[config.mk]
export PLATFORM = asap7
export DESIGN_NAME = chipmunk_loader
export DESIGN_NICKNAME = d
export VERILOG_FILES = /design/src/rtl/chipmunk_loader_pkg.sv /design/src/rtl/chipmunk_loader.sv
export SDC_FILE = /design/constraint.sdc
export NUM_CORES = 1
export LEC_CHECK = 0
export ABC_AREA = 1
export BUFFER_PORTS_ARGS = -buffer_cell BUFx2_ASAP7_75t_R
export CAP_MARGIN = 15
export CORE_MARGIN = 1.2
export CORE_UTILIZATION = 59
export CORNER = TC
export CTS_BUF_LIST = BUFx4_ASAP7_75t_R BUFx8_ASAP7_75t_R
export DETAILED_ROUTE_END_ITERATION = 16
export GPL_TIMING_DRIVEN = 1
export PLACE_DENSITY = 0.84
export SYNTH_ARGS = -nofsm -noshare
export SYNTH_HDL_FRONTEND = slang
export SYNTH_SLANG_ARGS = --single-unit
[constraint.sdc]
# times in ps, capacitances in fF
create_clock -name clk -period 450 [get_ports clk]
set_input_delay 135 -clock clk [delete_from_list [all_inputs] [get_ports clk]]
set_output_delay 135 -clock clk [all_outputs]
set_load 0.5 [all_outputs]
[src/rtl/chipmunk_loader_pkg.sv]
// Shared definitions for the chipmunk loader: host protocol bytes and the FSM encoding.
package chipmunk_loader_pkg;

    // Command bytes from the host
    localparam logic [7:0] CmdWrite = 8'h57;  // 'W'
    localparam logic [7:0] CmdRead  = 8'h52;  // 'R'
    localparam logic [7:0] CmdGo    = 8'h47;  // 'G'
    localparam logic [7:0] CmdAbort = 8'h58;  // 'X', only meaningful while the CPU runs

    // Reply bytes to the host
    localparam logic [7:0] RespAck     = 8'h06;
    localparam logic [7:0] RespDone    = 8'h44;
    localparam logic [7:0] RespAbort   = 8'h58;
    localparam logic [7:0] RespUnknown = 8'h3F;

    typedef enum logic [2:0] {
        StIdle,
        StArgHi,
        StArgLo,
        StCount,
        StWrite,
        StRead,
        StRun,
        StResp
    } loaderState_t;

    // Which command is collecting its arguments
    typedef enum logic [1:0] {
        OpWrite,
        OpRead,
        OpGo
    } loaderOp_t;

endpackage

[src/rtl/chipmunk_loader.sv]
// Host-side loader and run controller for the chipmunk CPU. Owns the program RAM port,
// loads/reads it over a byte stream, and hands the port to the CPU while it runs.
module chipmunk_loader
    import chipmunk_loader_pkg::*;
#(
    parameter int unsigned addrSize = 12
) (
    input  logic                clk,
    input  logic                reset,
    input  logic [7:0]          rxData,
    input  logic                rxValid,
    output logic                rxReady,
    output logic [7:0]          txData,
    output logic                txValid,
    input  logic                txReady,
    output logic [addrSize-1:0] memAddr,
    output logic [7:0]          memWrData,
    output logic                memWe_n,
    input  logic [7:0]          memRdData,
    input  logic [addrSize-1:0] cpuAddr,
    input  logic [7:0]          cpuWrData,
    input  logic                cpuWe_n,
    output logic [7:0]          cpuRdData,
    output logic                cpuReset_n,
    output logic [addrSize-1:0] cpuStartPC,
    input  logic                cpuDone
);

    localparam logic [addrSize-1:0] AddrOne = addrSize'(1);

    loaderState_t          stateQ, stateD;
    loaderOp_t             opQ, opD;
    logic [addrSize-1:0]   ptrQ, ptrD;
    logic [7:0]            countQ, countD;
    logic [addrSize-1:0]   addrQ, addrD;
    logic [7:0]            wrDataQ, wrDataD;
    logic                  weNQ, weND;
    logic [7:0]            txDataQ, txDataD;
    logic                  txValidQ, txValidD;
    logic                  cpuResetNQ, cpuResetND;
    logic [addrSize-1:0]   startPcQ, startPcD;
    logic                  rxAccept;

    // Gated by the reset input so the loader never claims a byte while held in reset
    assign rxReady  = reset && (stateQ != StRead) && (stateQ != StResp);
    assign rxAccept = rxValid && rxReady;

    assign txData     = txDataQ;
    assign txValid    = txValidQ;
    assign cpuReset_n = cpuResetNQ;
    assign cpuStartPC = startPcQ;
    assign cpuRdData  = memRdData;

    // RAM port mux: CPU owns the port combinationally in RUN, loader registers otherwise
    always_comb begin
        memAddr   = addrQ;
        memWrData = wrDataQ;
        memWe_n   = weNQ;
        if (stateQ == StRun) begin
            memAddr   = cpuAddr;
            memWrData = cpuWrData;
            memWe_n   = cpuWe_n;
        end
    end

    // Next-state logic for the command FSM and all loader registers
    always_comb begin
        stateD     = stateQ;
        opD        = opQ;
        ptrD       = ptrQ;
        countD     = countQ;
        addrD      = addrQ;
        wrDataD    = wrDataQ;
        weND       = 1'b1;  // write strobe lasts a single cycle
        txDataD    = txDataQ;
        txValidD   = txValidQ;
        cpuResetND = cpuResetNQ;
        startPcD   = startPcQ;

        case (stateQ)
            StIdle: begin
                if (rxAccept) begin
                    case (rxData)
                        CmdWrite: begin
                            opD    = OpWrite;
                            stateD = StArgHi;
                        end
                        CmdRead: begin
                            opD    = OpRead;
                            stateD = StArgHi;
                        end
                        CmdGo: begin
                            opD    = OpGo;
                            stateD = StArgHi;
                        end
                        default: begin
                            txDataD  = RespUnknown;
                            txValidD = 1'b1;
                            stateD   = StResp;
                        end
                    endcase
                end
            end

            StArgHi: begin
                if (rxAccept) begin
                    // Address bits above addrSize are dropped
                    ptrD   = {rxData[addrSize-9:0], 8'h00};
                    stateD = StArgLo;
                end
            end

            StArgLo: begin
                if (rxAccept) begin
                    ptrD = {ptrQ[addrSize-1:8], rxData};
                    if (opQ == OpGo) begin
                        // PC is presented now; CPU reset releases one cycle later
                        startPcD   = {ptrQ[addrSize-1:8], rxData};
                        cpuResetND = 1'b0;
                        stateD     = StRun;
                    end else begin
                        stateD = StCount;
                    end
                end
            end

            StCount: begin
                if (rxAccept) begin
                    countD = rxData;
                    if (opQ == OpWrite) begin
                        stateD = StWrite;
                    end else begin
                        addrD    = ptrQ;
                        txValidD = 1'b0;
                        stateD   = StRead;
                    end
                end
            end

            StWrite: begin
                if (rxAccept) begin
                    addrD   = ptrQ;
                    wrDataD = rxData;
                    weND    = 1'b0;
                    ptrD    = ptrQ + AddrOne;
                    if (countQ == 8'd0) begin
                        // Ack is raised by RESP once this final write strobe has gone by
                        txDataD  = RespAck;
                        txValidD = 1'b0;
                        stateD   = StResp;
                    end else begin
                        countD = countQ - 8'd1;
                    end
                end
            end

            StRead: begin
                if (!txValidQ) begin
                    txDataD  = memRdData;
                    txValidD = 1'b1;
                end else if (txReady) begin
                    txValidD = 1'b0;
                    if (countQ == 8'd0) begin
                        stateD = StIdle;
                    end else begin
                        addrD  = addrQ + AddrOne;
                        countD = countQ - 8'd1;
                    end
                end
            end

            StRun: begin
                // Done is ignored during the launch cycle while the CPU is still in reset
                if (cpuResetNQ && cpuDone) begin
                    cpuResetND = 1'b0;
                    txDataD    = RespDone;
                    txValidD   = 1'b1;
                    stateD     = StResp;
                end else if (rxAccept && (rxData == CmdAbort)) begin
                    cpuResetND = 1'b0;
                    txDataD    = RespAbort;
                    txValidD   = 1'b1;
                    stateD     = StResp;
                end else begin
                    cpuResetND = 1'b1;
                end
            end

            StResp: begin
                if (!txValidQ) begin
                    txValidD = 1'b1;
                end else if (txReady) begin
                    txValidD = 1'b0;
                    stateD   = StIdle;
                end
            end

            default: stateD = StIdle;
        endcase
    end

    // State registers; reset abandons any transfer and holds the CPU in reset
    always_ff @(posedge clk or negedge reset) begin
        if (!reset) begin
            stateQ     <= StIdle;
            opQ        <= OpWrite;
            ptrQ       <= '0;
            countQ     <= 8'h00;
            addrQ      <= '0;
            wrDataQ    <= 8'h00;
            weNQ       <= 1'b1;
            txDataQ    <= 8'h00;
            txValidQ   <= 1'b0;
            cpuResetNQ <= 1'b0;
            startPcQ   <= '0;
        end else begin
            stateQ     <= stateD;
            opQ        <= opD;
            ptrQ       <= ptrD;
            countQ     <= countD;
            addrQ      <= addrD;
            wrDataQ    <= wrDataD;
            weNQ       <= weND;
            txDataQ    <= txDataD;
            txValidQ   <= txValidD;
            cpuResetNQ <= cpuResetND;
            startPcQ   <= startPcD;
        end
    end

endmodule

==> out/results.txt, run 1 <==
Status: completed
Setup slack after layout: 7.449 ps
Critical Path RT: 315 ps
Main combinational cell family by area after synthesis: simple AND/OR/NAND/NOR gates
Die Height: 13.79 um
Clock Latency Late Sink: 63 ps
Setup violators final: 0
Final std cell area, no fill: 89.20 um2
Max VDD drop: 4370 uV
Slew @ Worst Pin: 255.9 ps
Worst-path clk slew: 21 ps
Detailed-route via count: 5,664
DIE AREA: 190.3 um2
Hold WC Path Type: reg2reg
Core ar.: 125.5 um2
Synth Cell Area: 76.60 um2
Final Skew: 4.542 ps
Final period util: 98.34%
Hold Vio Cnt, Final: 0
CP max FO: 46
H-Tree Depth: 3
Switching share of power: 47.68%
Number of diodes: 0
Post-synthesis xor/xnor area fraction: 2.094%
Critical-path cell list: BUFx6f > NOR3x2 > BUFx8 > NOR2x1 > AO21x1 > BUFx2
Worst path bufs/invs: 3
Total global routing overflow: 0
Vias in the first global route: 5,128
Final wirelength: 1.527 mm
Internal Pwr Total: 0.6779 mW
Simple-Gate Fraction of Synth Area: 31.25%
# port buffers: 93
Drt pass-1 iters: 4
Mean Syn Cell Area: 0.1264 um2
Fin Setup TNS: 0 ps
Placed cell areas: 86.88 um2
CTS tree: done
# DRC: 0
Post-Syn Instances: 606
Rows: 41
Power, Total: 1.296 mW
First-pass GRT wire length: 2.465 mm
RR Startpoint: stateQ[0]$_DFFE_PN0P_
CTS max path bufs: 2
Post-synthesis compound-gate area fraction: 24.32%
GR Util All Layers: 9.778%
Synth Register Bits: 68
Area Overhead vs Synth: 16.45%
Initial core utilization: 61.02%
Adder-cell share of the synthesized area: 0%
Synth unique cells: 34
Synth top cells by count: NOR2x1, INVx1, AO21x1, NAND2x1, DFFASRHQNx1
F_max: 2260 MHz
Largest cells by area after synthesis: DFFASRHQNx1, NOR2x1, AO21x1, NAND2x1, AOI21x1
Hold endpoint: countQ[6]$_DFFE_PN0P_
CP Class: reg2out
Synth top area share: 33.65%
Root buffer cell: BUFx4
Max cap viols: 0
Worst slew margin: 20.04%
PD cells: 14,530 mW/mm2
CTS sink cnt: 68
Hold depth: 1
Share of cells above drive strength 1: 26.56%
DRT iter0 DRCs: 156
Register area share after synthesis: 33.65%
IO Count: 94
Vias/cell: 6.664
Reg power frac: 25.8%
Largest net degree at the start of global routing: 69
WP data arrival: 308 ps
Hold path start: countQ[6]$_DFFE_PN0P_
Dpl hpwl: 1.213 mm
Ys Warns: 1
Worst R2R End: addrQ[9]$_DFFE_PN0P_
Die width: 13.79 um
Fin crit period: 442.6 ps
Crit-path max cell delay: 67 ps
Top-count cell post-synth: NOR2x1
CP Launch Type: register
Yosys top cell by area: DFFASRHQNx1
Switching power total: 0.6179 mW
Post-route ant nets: 0
Leakage: 61.65 nW
Top_reg_cell synth: DFFASRHQNx1
Routed len/inst: 1.796 um
Pre-CTS setup slack: 51.33 ps
Filler Cell Count: 650
Final GP Congestion: 0.6236
Fin util: 71.06%
Clock share of power: 9.3%
Slowest CP cell: DFFASRHQNx1
Async set-reset flop share out of synthesis: 100.0%
Final #Nets: 805
Largest delay share family, worst path: buffers and inverters
Inserted Clock Buffers: 9
Critical Path Sink Type: primary output
Worst r2r path cells: 10
Reg2Reg Setup Slack: 76 ps
Combinational Power Share: 64.9%
Slew Limit Fails: 0
worst register-to-register path: cells and delay by family (launching register included):
| family | cells | stage delay (ps) |
|---|---|---|
| and+or+nand+nor | 5 | 146 |
| buffers and inverters | 3 | 92 |
| DFF | 1 | 70 |
| AOI/OAI and AO/OA | 2 | 48 |
logic make-up (layout without fill, tap and decap cells):
group / after synthesis / in the layout
other: 1 / 68
AO/OA/AOI/OAI: 178 / 178
buffers and inverters: 113 / 208
flip-flops: 68 / 68
XOR/XNOR: 10 / 10
AND/OR/NAND/NOR: 236 / 236
layout make-up:
type,instances,area [um2],area share [%]
clock inverter,4,0.2770,0.3106
sequential,68,25.78,28.90
multi-input combinational,424,44.18,49.53
clock buffer,12,1.371,1.536
timing repair buffer,110,8.471,9.497
inverter,82,3.762,4.217
tie,68,2.974,3.334
tap,82,2.391,2.681
routing by layer:
metal	vias to the layer above	global-route usage (%)	part of all wire (%)	wire, um
M2	3041	23.68	37	570
M5	2	2.219	2.4	36
M1	2188	-	-	-
M3	384	19.07	48	729
M4	49	2.948	12	187
M7	-	0	0	0
M6	0	0	0.13	2
flip-flops by register name (all words and copies together), names as in the netlist:
signal and count:
countQ 8, cpuStartPC 12, txData 8, addrQ 12, ptrQ 12, stateQ 3, wrDataQ 8, cpuReset_n 1
txValid 1, opQ 2, weNQ 1
power groups by stage:
stage | sequential, mW | combinational [mW] | clock (mW)
floorplan | 0.325 | 0.725 | 0
global route | 0.340 | 0.882 | 0.128
CTS | 0.340 | 0.822 | 0.122
finish | 0.335 | 0.840 | 0.121
global placement | 0.347 | 0.802 | 0
detailed placement | 0.348 | 0.815 | 0
cell usage in the layout (no fill, tap or decap), drive strengths merged:
cell type  Yosys  routed
OR3            8       8
AND3           5       5
AO32           3       3
TIEHI          1      68
AND2          19      19
INV           82      86
OA21          23      23
NAND2         75      75
DFFASRHQN     68      68
NOR3          14      14
XOR2           9       9
AOI211         1       1
AOI21         38      38
AOI22          6       6
NAND3         14      14
OAI21         36      36
AO21          70      70
AND4           2       2
NOR2          99      99
AO22           1       1
XNOR2          1       1
BUF           31     122
per-stage QoR:
step | std cells | hold WS (ps)
final | 850 | 56.86
after global routing | 850 | 58.88
after CTS | 845 | 57.61
after detailed placement | 828 | 58.21
after global placement | 828 | 57.34
after floorplan | 673 | 55.46
worst max path at each step:
| stage | depth (start not counted) | from | slack (ps) | to |
|---|---|---|---|---|
| 4_1_cts | 5 | stateQ[1]$_DFFE_PN0P_ | 3 | memAddr[10] |
| 3_3_place_gp | 10 | rxData[3] | 57 | txData[1]$_DFFE_PN0P_ |
| 5_1_grt | 6 | stateQ[2]$_DFFE_PN0P_ | -0.03 | memAddr[10] |
| 2_1_floorplan | 10 | rxData[0] | 77 | txData[0]$_DFFE_PN0P_ |
| 6_report | 6 | stateQ[2]$_DFFE_PN0P_ | 7 | memAddr[11] |
| 3_5_place_dp | 10 | rxData[3] | 51 | txData[4]$_DFFE_PN0P_ |
timing repair:
item,CTS,global route
endpoints found under the setup margin,21,21
gates resized for setup,0,4
setup buffers,1,5
hold buffers,0,0
(Power assumes the default switching activity.)
==> run 2: changes to the inputs <==
--- a/config.mk
+++ b/config.mk
@@ -5,11 +5,10 @@
 export SDC_FILE = /design/constraint.sdc
 export NUM_CORES = 1
 export LEC_CHECK = 0
-export ABC_AREA = 1
 export BUFFER_PORTS_ARGS = -buffer_cell BUFx2_ASAP7_75t_R
 export CAP_MARGIN = 15
 export CORE_MARGIN = 1.2
-export CORE_UTILIZATION = 59
+export CORE_UTILIZATION = 58
 export CORNER = TC
 export CTS_BUF_LIST = BUFx4_ASAP7_75t_R BUFx8_ASAP7_75t_R
 export DETAILED_ROUTE_END_ITERATION = 16
==> run 2 against run 1 <==
Worst setup slack gained 6.9 ps. Via count down 5.4%. Flip-flop and latch count stayed put. Fmax increased by 1.6%. Sequential power down 2%. Critical endpoint is now memAddr[4].
==> out/results.txt, run 2 <==
Async set-reset flop share out of synthesis: 100.0% (unchanged)
Clock Latency Late Sink: 62 ps (was 63 ps)
Fin Setup TNS: 0 ps (unchanged)
First-pass GRT wire length: 2.343 mm (was 2.465 mm)
CTS sink cnt: 68 (unchanged)
Post-synthesis compound-gate area fraction: 32.11% (was 24.32%)
Synth Register Bits: 68 (unchanged)
Hold Vio Cnt, Final: 0 (unchanged)
Pre-CTS setup slack: 50.88 ps (was 51.33 ps)
Slowest CP cell: DFFASRHQNx1 (unchanged)
CTS max path bufs: 2 (unchanged)
WP data arrival: 301 ps (was 308 ps)
Final std cell area, no fill: 77.17 um2 (was 89.20 um2)
Post-synthesis xor/xnor area fraction: 0.2453% (was 2.094%)
Number of diodes: 0 (unchanged)
Register area share after synthesis: 39.42% (was 33.65%)
GR Util All Layers: 10.67% (was 9.778%)
Power, Total: 1.038 mW (was 1.296 mW)
M2 WL: 464 um (was 570 um)
Final wirelength: 1.465 mm (was 1.527 mm)
F_max: 2296 MHz (was 2260 MHz)
Hold Slack: 57.96 ps (was 56.86 ps)
Yosys top cell by area: DFFASRHQNx1 (unchanged)
CTS tree: done (unchanged)
Placed cell areas: 75.32 um2 (was 86.88 um2)
Core ar.: 108.0 um2 (was 125.5 um2)
Post-route non-filler standard cell count: 734 (was 850)
Hold depth: 1 (unchanged)
Slew Limit Fails: 0 (unchanged)
Hold endpoint: txData[7]$_DFFE_PN0P_ (was countQ[6]$_DFFE_PN0P_)
Vias/cell: 7.302 (was 6.664)
Ys Warns: 1 (unchanged)
Synth unique cells: 34 (unchanged)
Most frequent cells in the layout: BUFx2, AO21x1, DFFASRHQNx1, TIEHIx1, INVx1 (was BUFx2, NOR2x1, INVx1)
Main combinational cell family by area after synthesis: compound AO/OA/AOI/OAI gates (was simple AND/OR/NAND/NOR gates)
Post-route ant nets: 0 (unchanged)
Largest delay share family, worst path: simple AND/OR/NAND/NOR gates (was buffers and inverters)
Commonest non-fill, non-tap cell in the layout: BUFx2 (unchanged)
Leakage: 54.85 nW (was 61.65 nW)
Placed Cells: 716 (was 828)
Vias in the first global route: 4,934 (was 5,128)
Initial core utilization: 60.53% (was 61.02%)
Routed M4 length: 195 um (was 187 um)
M3 routed WL: 738 um (was 729 um)
IO Count: 94 (unchanged)
Simple-Gate Fraction of Synth Area: 19.29% (was 31.25%)
Largest net degree at the start of global routing: 49 (was 69)
Hold path start: txData[7]$_DFFE_PN0P_ (was countQ[6]$_DFFE_PN0P_)
Status: completed (unchanged)
Area Overhead vs Synth: 18.02% (was 16.45%)
Routed len/inst: 1.996 um (was 1.796 um)
Total global routing overflow: 0 (unchanged)
Share of cells above drive strength 1: 30.70% (was 26.56%)
Max VDD drop: 5647 uV (was 4370 uV)
PD cells: 13,450 mW/mm2 (was 14,530 mW/mm2)
Mean Syn Cell Area: 0.1292 um2 (was 0.1264 um2)
Worst-path clk slew: 22 ps (was 21 ps)
# DRC: 0 (unchanged)
Root buffer cell: BUFx4 (unchanged)
Die Height: 13.02 um (was 13.79 um)
Detailed-route via count: 5,360 (was 5,664)
Top_reg_cell synth: DFFASRHQNx1 (unchanged)
CP Class: reg2out (unchanged)
Fin crit period: 435.6 ps (was 442.6 ps)
RSZ-0062 raised after global routing: no
Rows: 38 (was 41)
Final period util: 96.80% (was 98.34%)
Inserted Clock Buffers: 9 (unchanged)
Slew @ Worst Pin: 148.6 ps (was 255.9 ps)
Worst path bufs/invs: 2 (was 3)
RR Startpoint: stateQ[0]$_DFFE_PN0P_ (unchanged)
Crit-path max cell delay: 63 ps (was 67 ps)
Reg2Reg Setup Slack: 59 ps (was 76 ps)
H-Tree Depth: 3 (unchanged)
Setup violators final: 0 (unchanged)
Critical-path cell list: BUFx3 > OR3x1 > OR2x2 > OA21x2 > BUFx2 (was BUFx6f > NOR3x2 > BUFx8 > NOR2x1 > AO21x1 > BUFx2)
Setup slack after layout: 14.38 ps (was 7.449 ps)
Critical Path Sink Type: primary output (unchanged)
Synth top area share: 39.42% (was 33.65%)
Fin util: 71.43% (was 71.06%)
CTS Hold Buffers Added: 0 (unchanged)
Top-count cell post-synth: AO21x1 (was NOR2x1)
CP Launch Type: register (unchanged)
Adder-cell share of the synthesized area: 0% (unchanged)
Worst slew margin: 53.58% (was 20.04%)
Final Skew: 3.645 ps (was 4.542 ps)
Synth Cell Area: 65.39 um2 (was 76.60 um2)
Critical Path RT: 315 ps (about the same)
CP max FO: 29 (was 46)
Die width: 13.02 um (was 13.79 um)
Worst R2R End: addrQ[5]$_DFFE_PN0P_ (was addrQ[9]$_DFFE_PN0P_)
Final GP Congestion: 0.6178 (was 0.6236)
Drt pass-1 iters: 4 (unchanged)
Max cap viols: 0 (unchanged)
Final #Nets: 696 (was 805)
DIE AREA: 169.5 um2 (was 190.3 um2)
Resized Gates After CTS: 0 (unchanged)
Dpl hpwl: 1.103 mm (was 1.213 mm)
Largest cells by area after synthesis: DFFASRHQNx1, AO21x1, OA21x2, NOR2x1, INVx1 (was DFFASRHQNx1, NOR2x1, AO21x1, NAND2x1, AOI21x1)
Hold WC Path Type: reg2reg (unchanged)
Worst r2r path cells: 8 (was 10)
DRT iter0 DRCs: 157 (was 156)
Post-Syn Instances: 506 (was 606)
Synth top cells by count: AO21x1, DFFASRHQNx1, INVx1 (was NOR2x1, INVx1, AO21x1, NAND2x1, DFFASRHQNx1)
# port buffers: 93 (unchanged)
-- run 2: changes by cell type after synthesis, sizes merged, moves of 9 or more --
cell	change
NOR2	-57
INV	-23
OAI21	-31
AOI21	-27
OR3	+14
AO21	+18
NOR3	-13
NAND3	-13
OR4	+9
BUF	+9
NAND2	-59
OA21	+18
AO22	+11
AO32	+13
-- run 2: cell type report --
cell class / instances / area [um2]
tie cells: 68 / 2.974
multi-input cells: 338 / 33.77
inverters: 59 / 2.581
repair buffers: 110 / 8.267
fillers: 541 / 30.87
clock inverters: 2 / 0.1166
well taps: 76 / 2.216
flip-flops and latches: 68 / 25.78
clock buffers: 13 / 1.473
-- run 2: kinds of logic (layout without fill, tap and decap cells) --
| logic type | count (synthesis) | in the layout |
|---|---|---|
| AND/OR/NAND/NOR | 139 | 139 |
| buffers and inverters | 99 | 184 |
| flip-flops | 68 | 68 |
| AO/OA/AOI/OAI | 198 | 198 |
| XOR/XNOR | 1 | 1 |
| other | 1 | 68 |
-- run 2: worst max-delay path by stage --
stage	startpoint	end	slack (ps)	cells after the start
after floorplan	stateQ[1]$_DFFE_PN0P_	memAddr[2]	53	8
after global placement	reset	addrQ[1]$_DFFE_PN0P_	54	7
after detailed placement	reset	addrQ[4]$_DFFE_PN0P_	51	7
after CTS	stateQ[2]$_DFFE_PN0P_	memAddr[4]	14	5
after global routing	stateQ[2]$_DFFE_PN0P_	memAddr[4]	3	5
final	stateQ[2]$_DFFE_PN0P_	memAddr[4]	14	5
-- run 2: where the power goes --
part	leakage [nW]	internal, mW	switching [mW]
sequential	11.6	0.259	0.0693
clock	1.89	0.0595	0.0596
combinational	41.3	0.293	0.298
total	54.9	0.612	0.427
-- run 2: what timing repair did --
action                                 in CTS  in global routing
setup endpoints to repair                   3                  0
setup buffers                               3                  0
endpoints found under the hold margin       0                  0
-- run 2: routing by layer --
layer	up-vias	track usage (%)	share of wire, %
M2	2833	23.50	32
M7	-	0	0
M1	1994	-	-
M6	0	0	0
M3	447	22.16	50
M4	86	3.074	13
M5	0	3.387	4.6
==> run 3: changes to the inputs <==
--- a/config.mk
+++ b/config.mk
@@ -7,6 +7,7 @@
 export LEC_CHECK = 0
 export BUFFER_PORTS_ARGS = -buffer_cell BUFx2_ASAP7_75t_R
 export CAP_MARGIN = 15
+export CORE_ASPECT_RATIO = 1.1
 export CORE_MARGIN = 1.2
 export CORE_UTILIZATION = 58
 export CORNER = TC
==> run 3 against run 2 <==
Utilization fell by 0.52 points. Largest cell class unchanged. Total power fell by 1.4%. Routed wire length rose by 0.41%. Largest power group unchanged.
==> out/results.txt, run 3 (synthesis results as in run 2) <==
Status: completed (unchanged)
CP Class: reg2out (unchanged)
Fin crit period: 439.0 ps (was 435.6 ps)
# port buffers: 93 (unchanged)
Detailed-route via count: 5,360 (unchanged)
DIE AREA: 169.5 um2 (about the same)
Critical Path Sink Type: primary output (unchanged)
Max cap viols: 0 (unchanged)
Final std cell area, no fill: 76.92 um2 (was 77.17 um2)
Initial core utilization: 60.28% (was 60.53%)
Commonest non-fill, non-tap cell in the layout: BUFx2 (unchanged)
Final Skew: 3.888 ps (was 3.645 ps)
# DRC: 0 (unchanged)
Vias/cell: 7.302 (unchanged)
Area Overhead vs Synth: 17.64% (was 18.02%)
Die width: 12.52 um (was 13.02 um)
FF+latch area: 25.78 um2 (unchanged)
Leakage: 54.45 nW (was 54.85 nW)
Number of diodes: 0 (unchanged)
Final #Nets: 692 (was 696)
Final period util: 97.55% (was 96.80%)
Final GP Congestion: 0.5806 (was 0.6178)
Hold Vio Cnt, Final: 0 (unchanged)
WP data arrival: 304 ps (was 301 ps)
Placed cell areas: 75.47 um2 (was 75.32 um2)
CTS sink cnt: 68 (unchanged)
Inserted Clock Buffers: 9 (unchanged)
CP Launch Type: register (unchanged)
Worst slew margin: 50.71% (was 53.58%)
First-pass GRT wire length: 2.323 mm (was 2.343 mm)
CTS Hold Buffers Added: 0 (unchanged)
CTS max path bufs: 2 (unchanged)
PD cells: 13,310 mW/mm2 (was 13,450 mW/mm2)
Setup slack after layout: 11.03 ps (was 14.38 ps)
CTS tree: done (unchanged)
GR Util All Layers: 10.56% (was 10.67%)
Filler Cell Count: 605 (was 541)
Root buffer cell: BUFx4 (unchanged)
RSZ-0062 raised after global routing: no (unchanged)
H-Tree Depth: 3 (unchanged)
Slew @ Worst Pin: 157.7 ps (was 148.6 ps)
Total global routing overflow: 0 (unchanged)
Largest net degree at the start of global routing: 48 (was 49)
Share of cells above drive strength 1: 30.58% (was 30.70%)
Final wirelength: 1.471 mm (was 1.465 mm)
Number of post-CTS setup repair buffers: 0 (was 3)
Hold Slack: 58.19 ps (was 57.96 ps)
Placed Cells: 719 (was 716)
DRT iter0 DRCs: 161 (was 157)
Most frequent cells in the layout: BUFx2, AO21x1, DFFASRHQNx1, TIEHIx1, INVx1 (unchanged)
IO Count: 94 (unchanged)
Post-route non-filler standard cell count: 734 (unchanged)
Post-route ant nets: 0 (unchanged)
F_max: 2278 MHz (was 2296 MHz)
CP max FO: 32 (was 29)
Dpl hpwl: 1.101 mm (was 1.103 mm)
Fin util: 70.91% (was 71.43%)
Max VDD drop: 5491 uV (was 5647 uV)
Die Height: 13.54 um (was 13.02 um)
Worst-path clk slew: 23 ps (was 22 ps)
Fin Setup TNS: 0 ps (unchanged)
Rows: 40 (was 38)
Core ar.: 108.5 um2 (was 108.0 um2)
Pre-CTS setup slack: 39.91 ps (was 50.88 ps)
Drt pass-1 iters: 4 (unchanged)
Multi-input logic area: 33.80 um2 (was 33.77 um2)
Vias in the first global route: 4,919 (was 4,934)
Routed len/inst: 2.004 um (was 1.996 um)
Clock Latency Late Sink: 62 ps (about the same)
Hold WC Path Type: reg2reg (unchanged)
Critical Path RT: 315 ps (about the same)
Resized Gates After CTS: 0 (unchanged)
Slew Limit Fails: 0 (unchanged)
Setup violators final: 0 (unchanged)
Power, Total: 1.024 mW (was 1.038 mW)
## run 3: cell types whose count changed in the layout (fill, tap and decap cells not counted)
cell | before | now
OR3x1 | 22 | 21
AND3x2 | 0 | 1
AND3x1 | 12 | 11
INVx2 | 2 | 3
BUFx4 | 11 | 9
BUFx3 | 17 | 11
BUFx8 | 2 | 1
BUFx6f | 0 | 2
OR3x2 | 0 | 1
INVx3 | 0 | 1
INVx4 | 0 | 1
## run 3: cell type report
class,instances,share of cell area (%)
tie cells,68,3.867
clock inverters,5,0.4359
inverters,59,3.355
flip-flops and latches,68,33.51
multi-input cells,338,43.93
repair buffers,106,10.44
well taps,80,3.033
clock buffers,10,1.422
## run 3: power by group
| group | total, mW | switching (mW) | internal [mW] |
|---|---|---|---|
| clock network | 0.111 | 0.0643 | 0.0469 |
| logic | 0.585 | 0.296 | 0.289 |
| registers | 0.327 | 0.0685 | 0.259 |
## run 3: final timing paths
kind / startpoint / endpoint / slack, ps / cells past startpoint
max: stateQ[2]$_DFFE_PN0P_ / memWrData[1] / 11 / 6
min: txData[7]$_DFFE_PN0P_ / txData[7]$_DFFE_PN0P_ / 58 / 1
max reg2reg: stateQ[0]$_DFFE_PN0P_ / addrQ[5]$_DFFE_PN0P_ / 71 / 8
min reg2reg: txData[7]$_DFFE_PN0P_ / txData[7]$_DFFE_PN0P_ / 58 / 1
max in group asynchronous: reset / weNQ$_DFF_PN1_ / 215 / 3
min in group asynchronous: reset / txData[4]$_DFFE_PN0P_ / 88 / 2
## run 3: critical path: stages, from the launching register on
cell and delay (ps):
DFFASRHQNx1 64, INVx1 17, AND3x2 46, BUFx6f 38, NOR2x1 19, AO21x1 25, BUFx2 20
## run 3: per-layer routing
| layer | global-route usage [%] | wire length (um) |
|---|---|---|
| M2 | 23.08 | 465 |
| M3 | 21.76 | 745 |
| M4 | 2.457 | 180 |
| M5 | 4.401 | 79 |
| M6 | 0 | 0 |
| M7 | 0 | 0 |
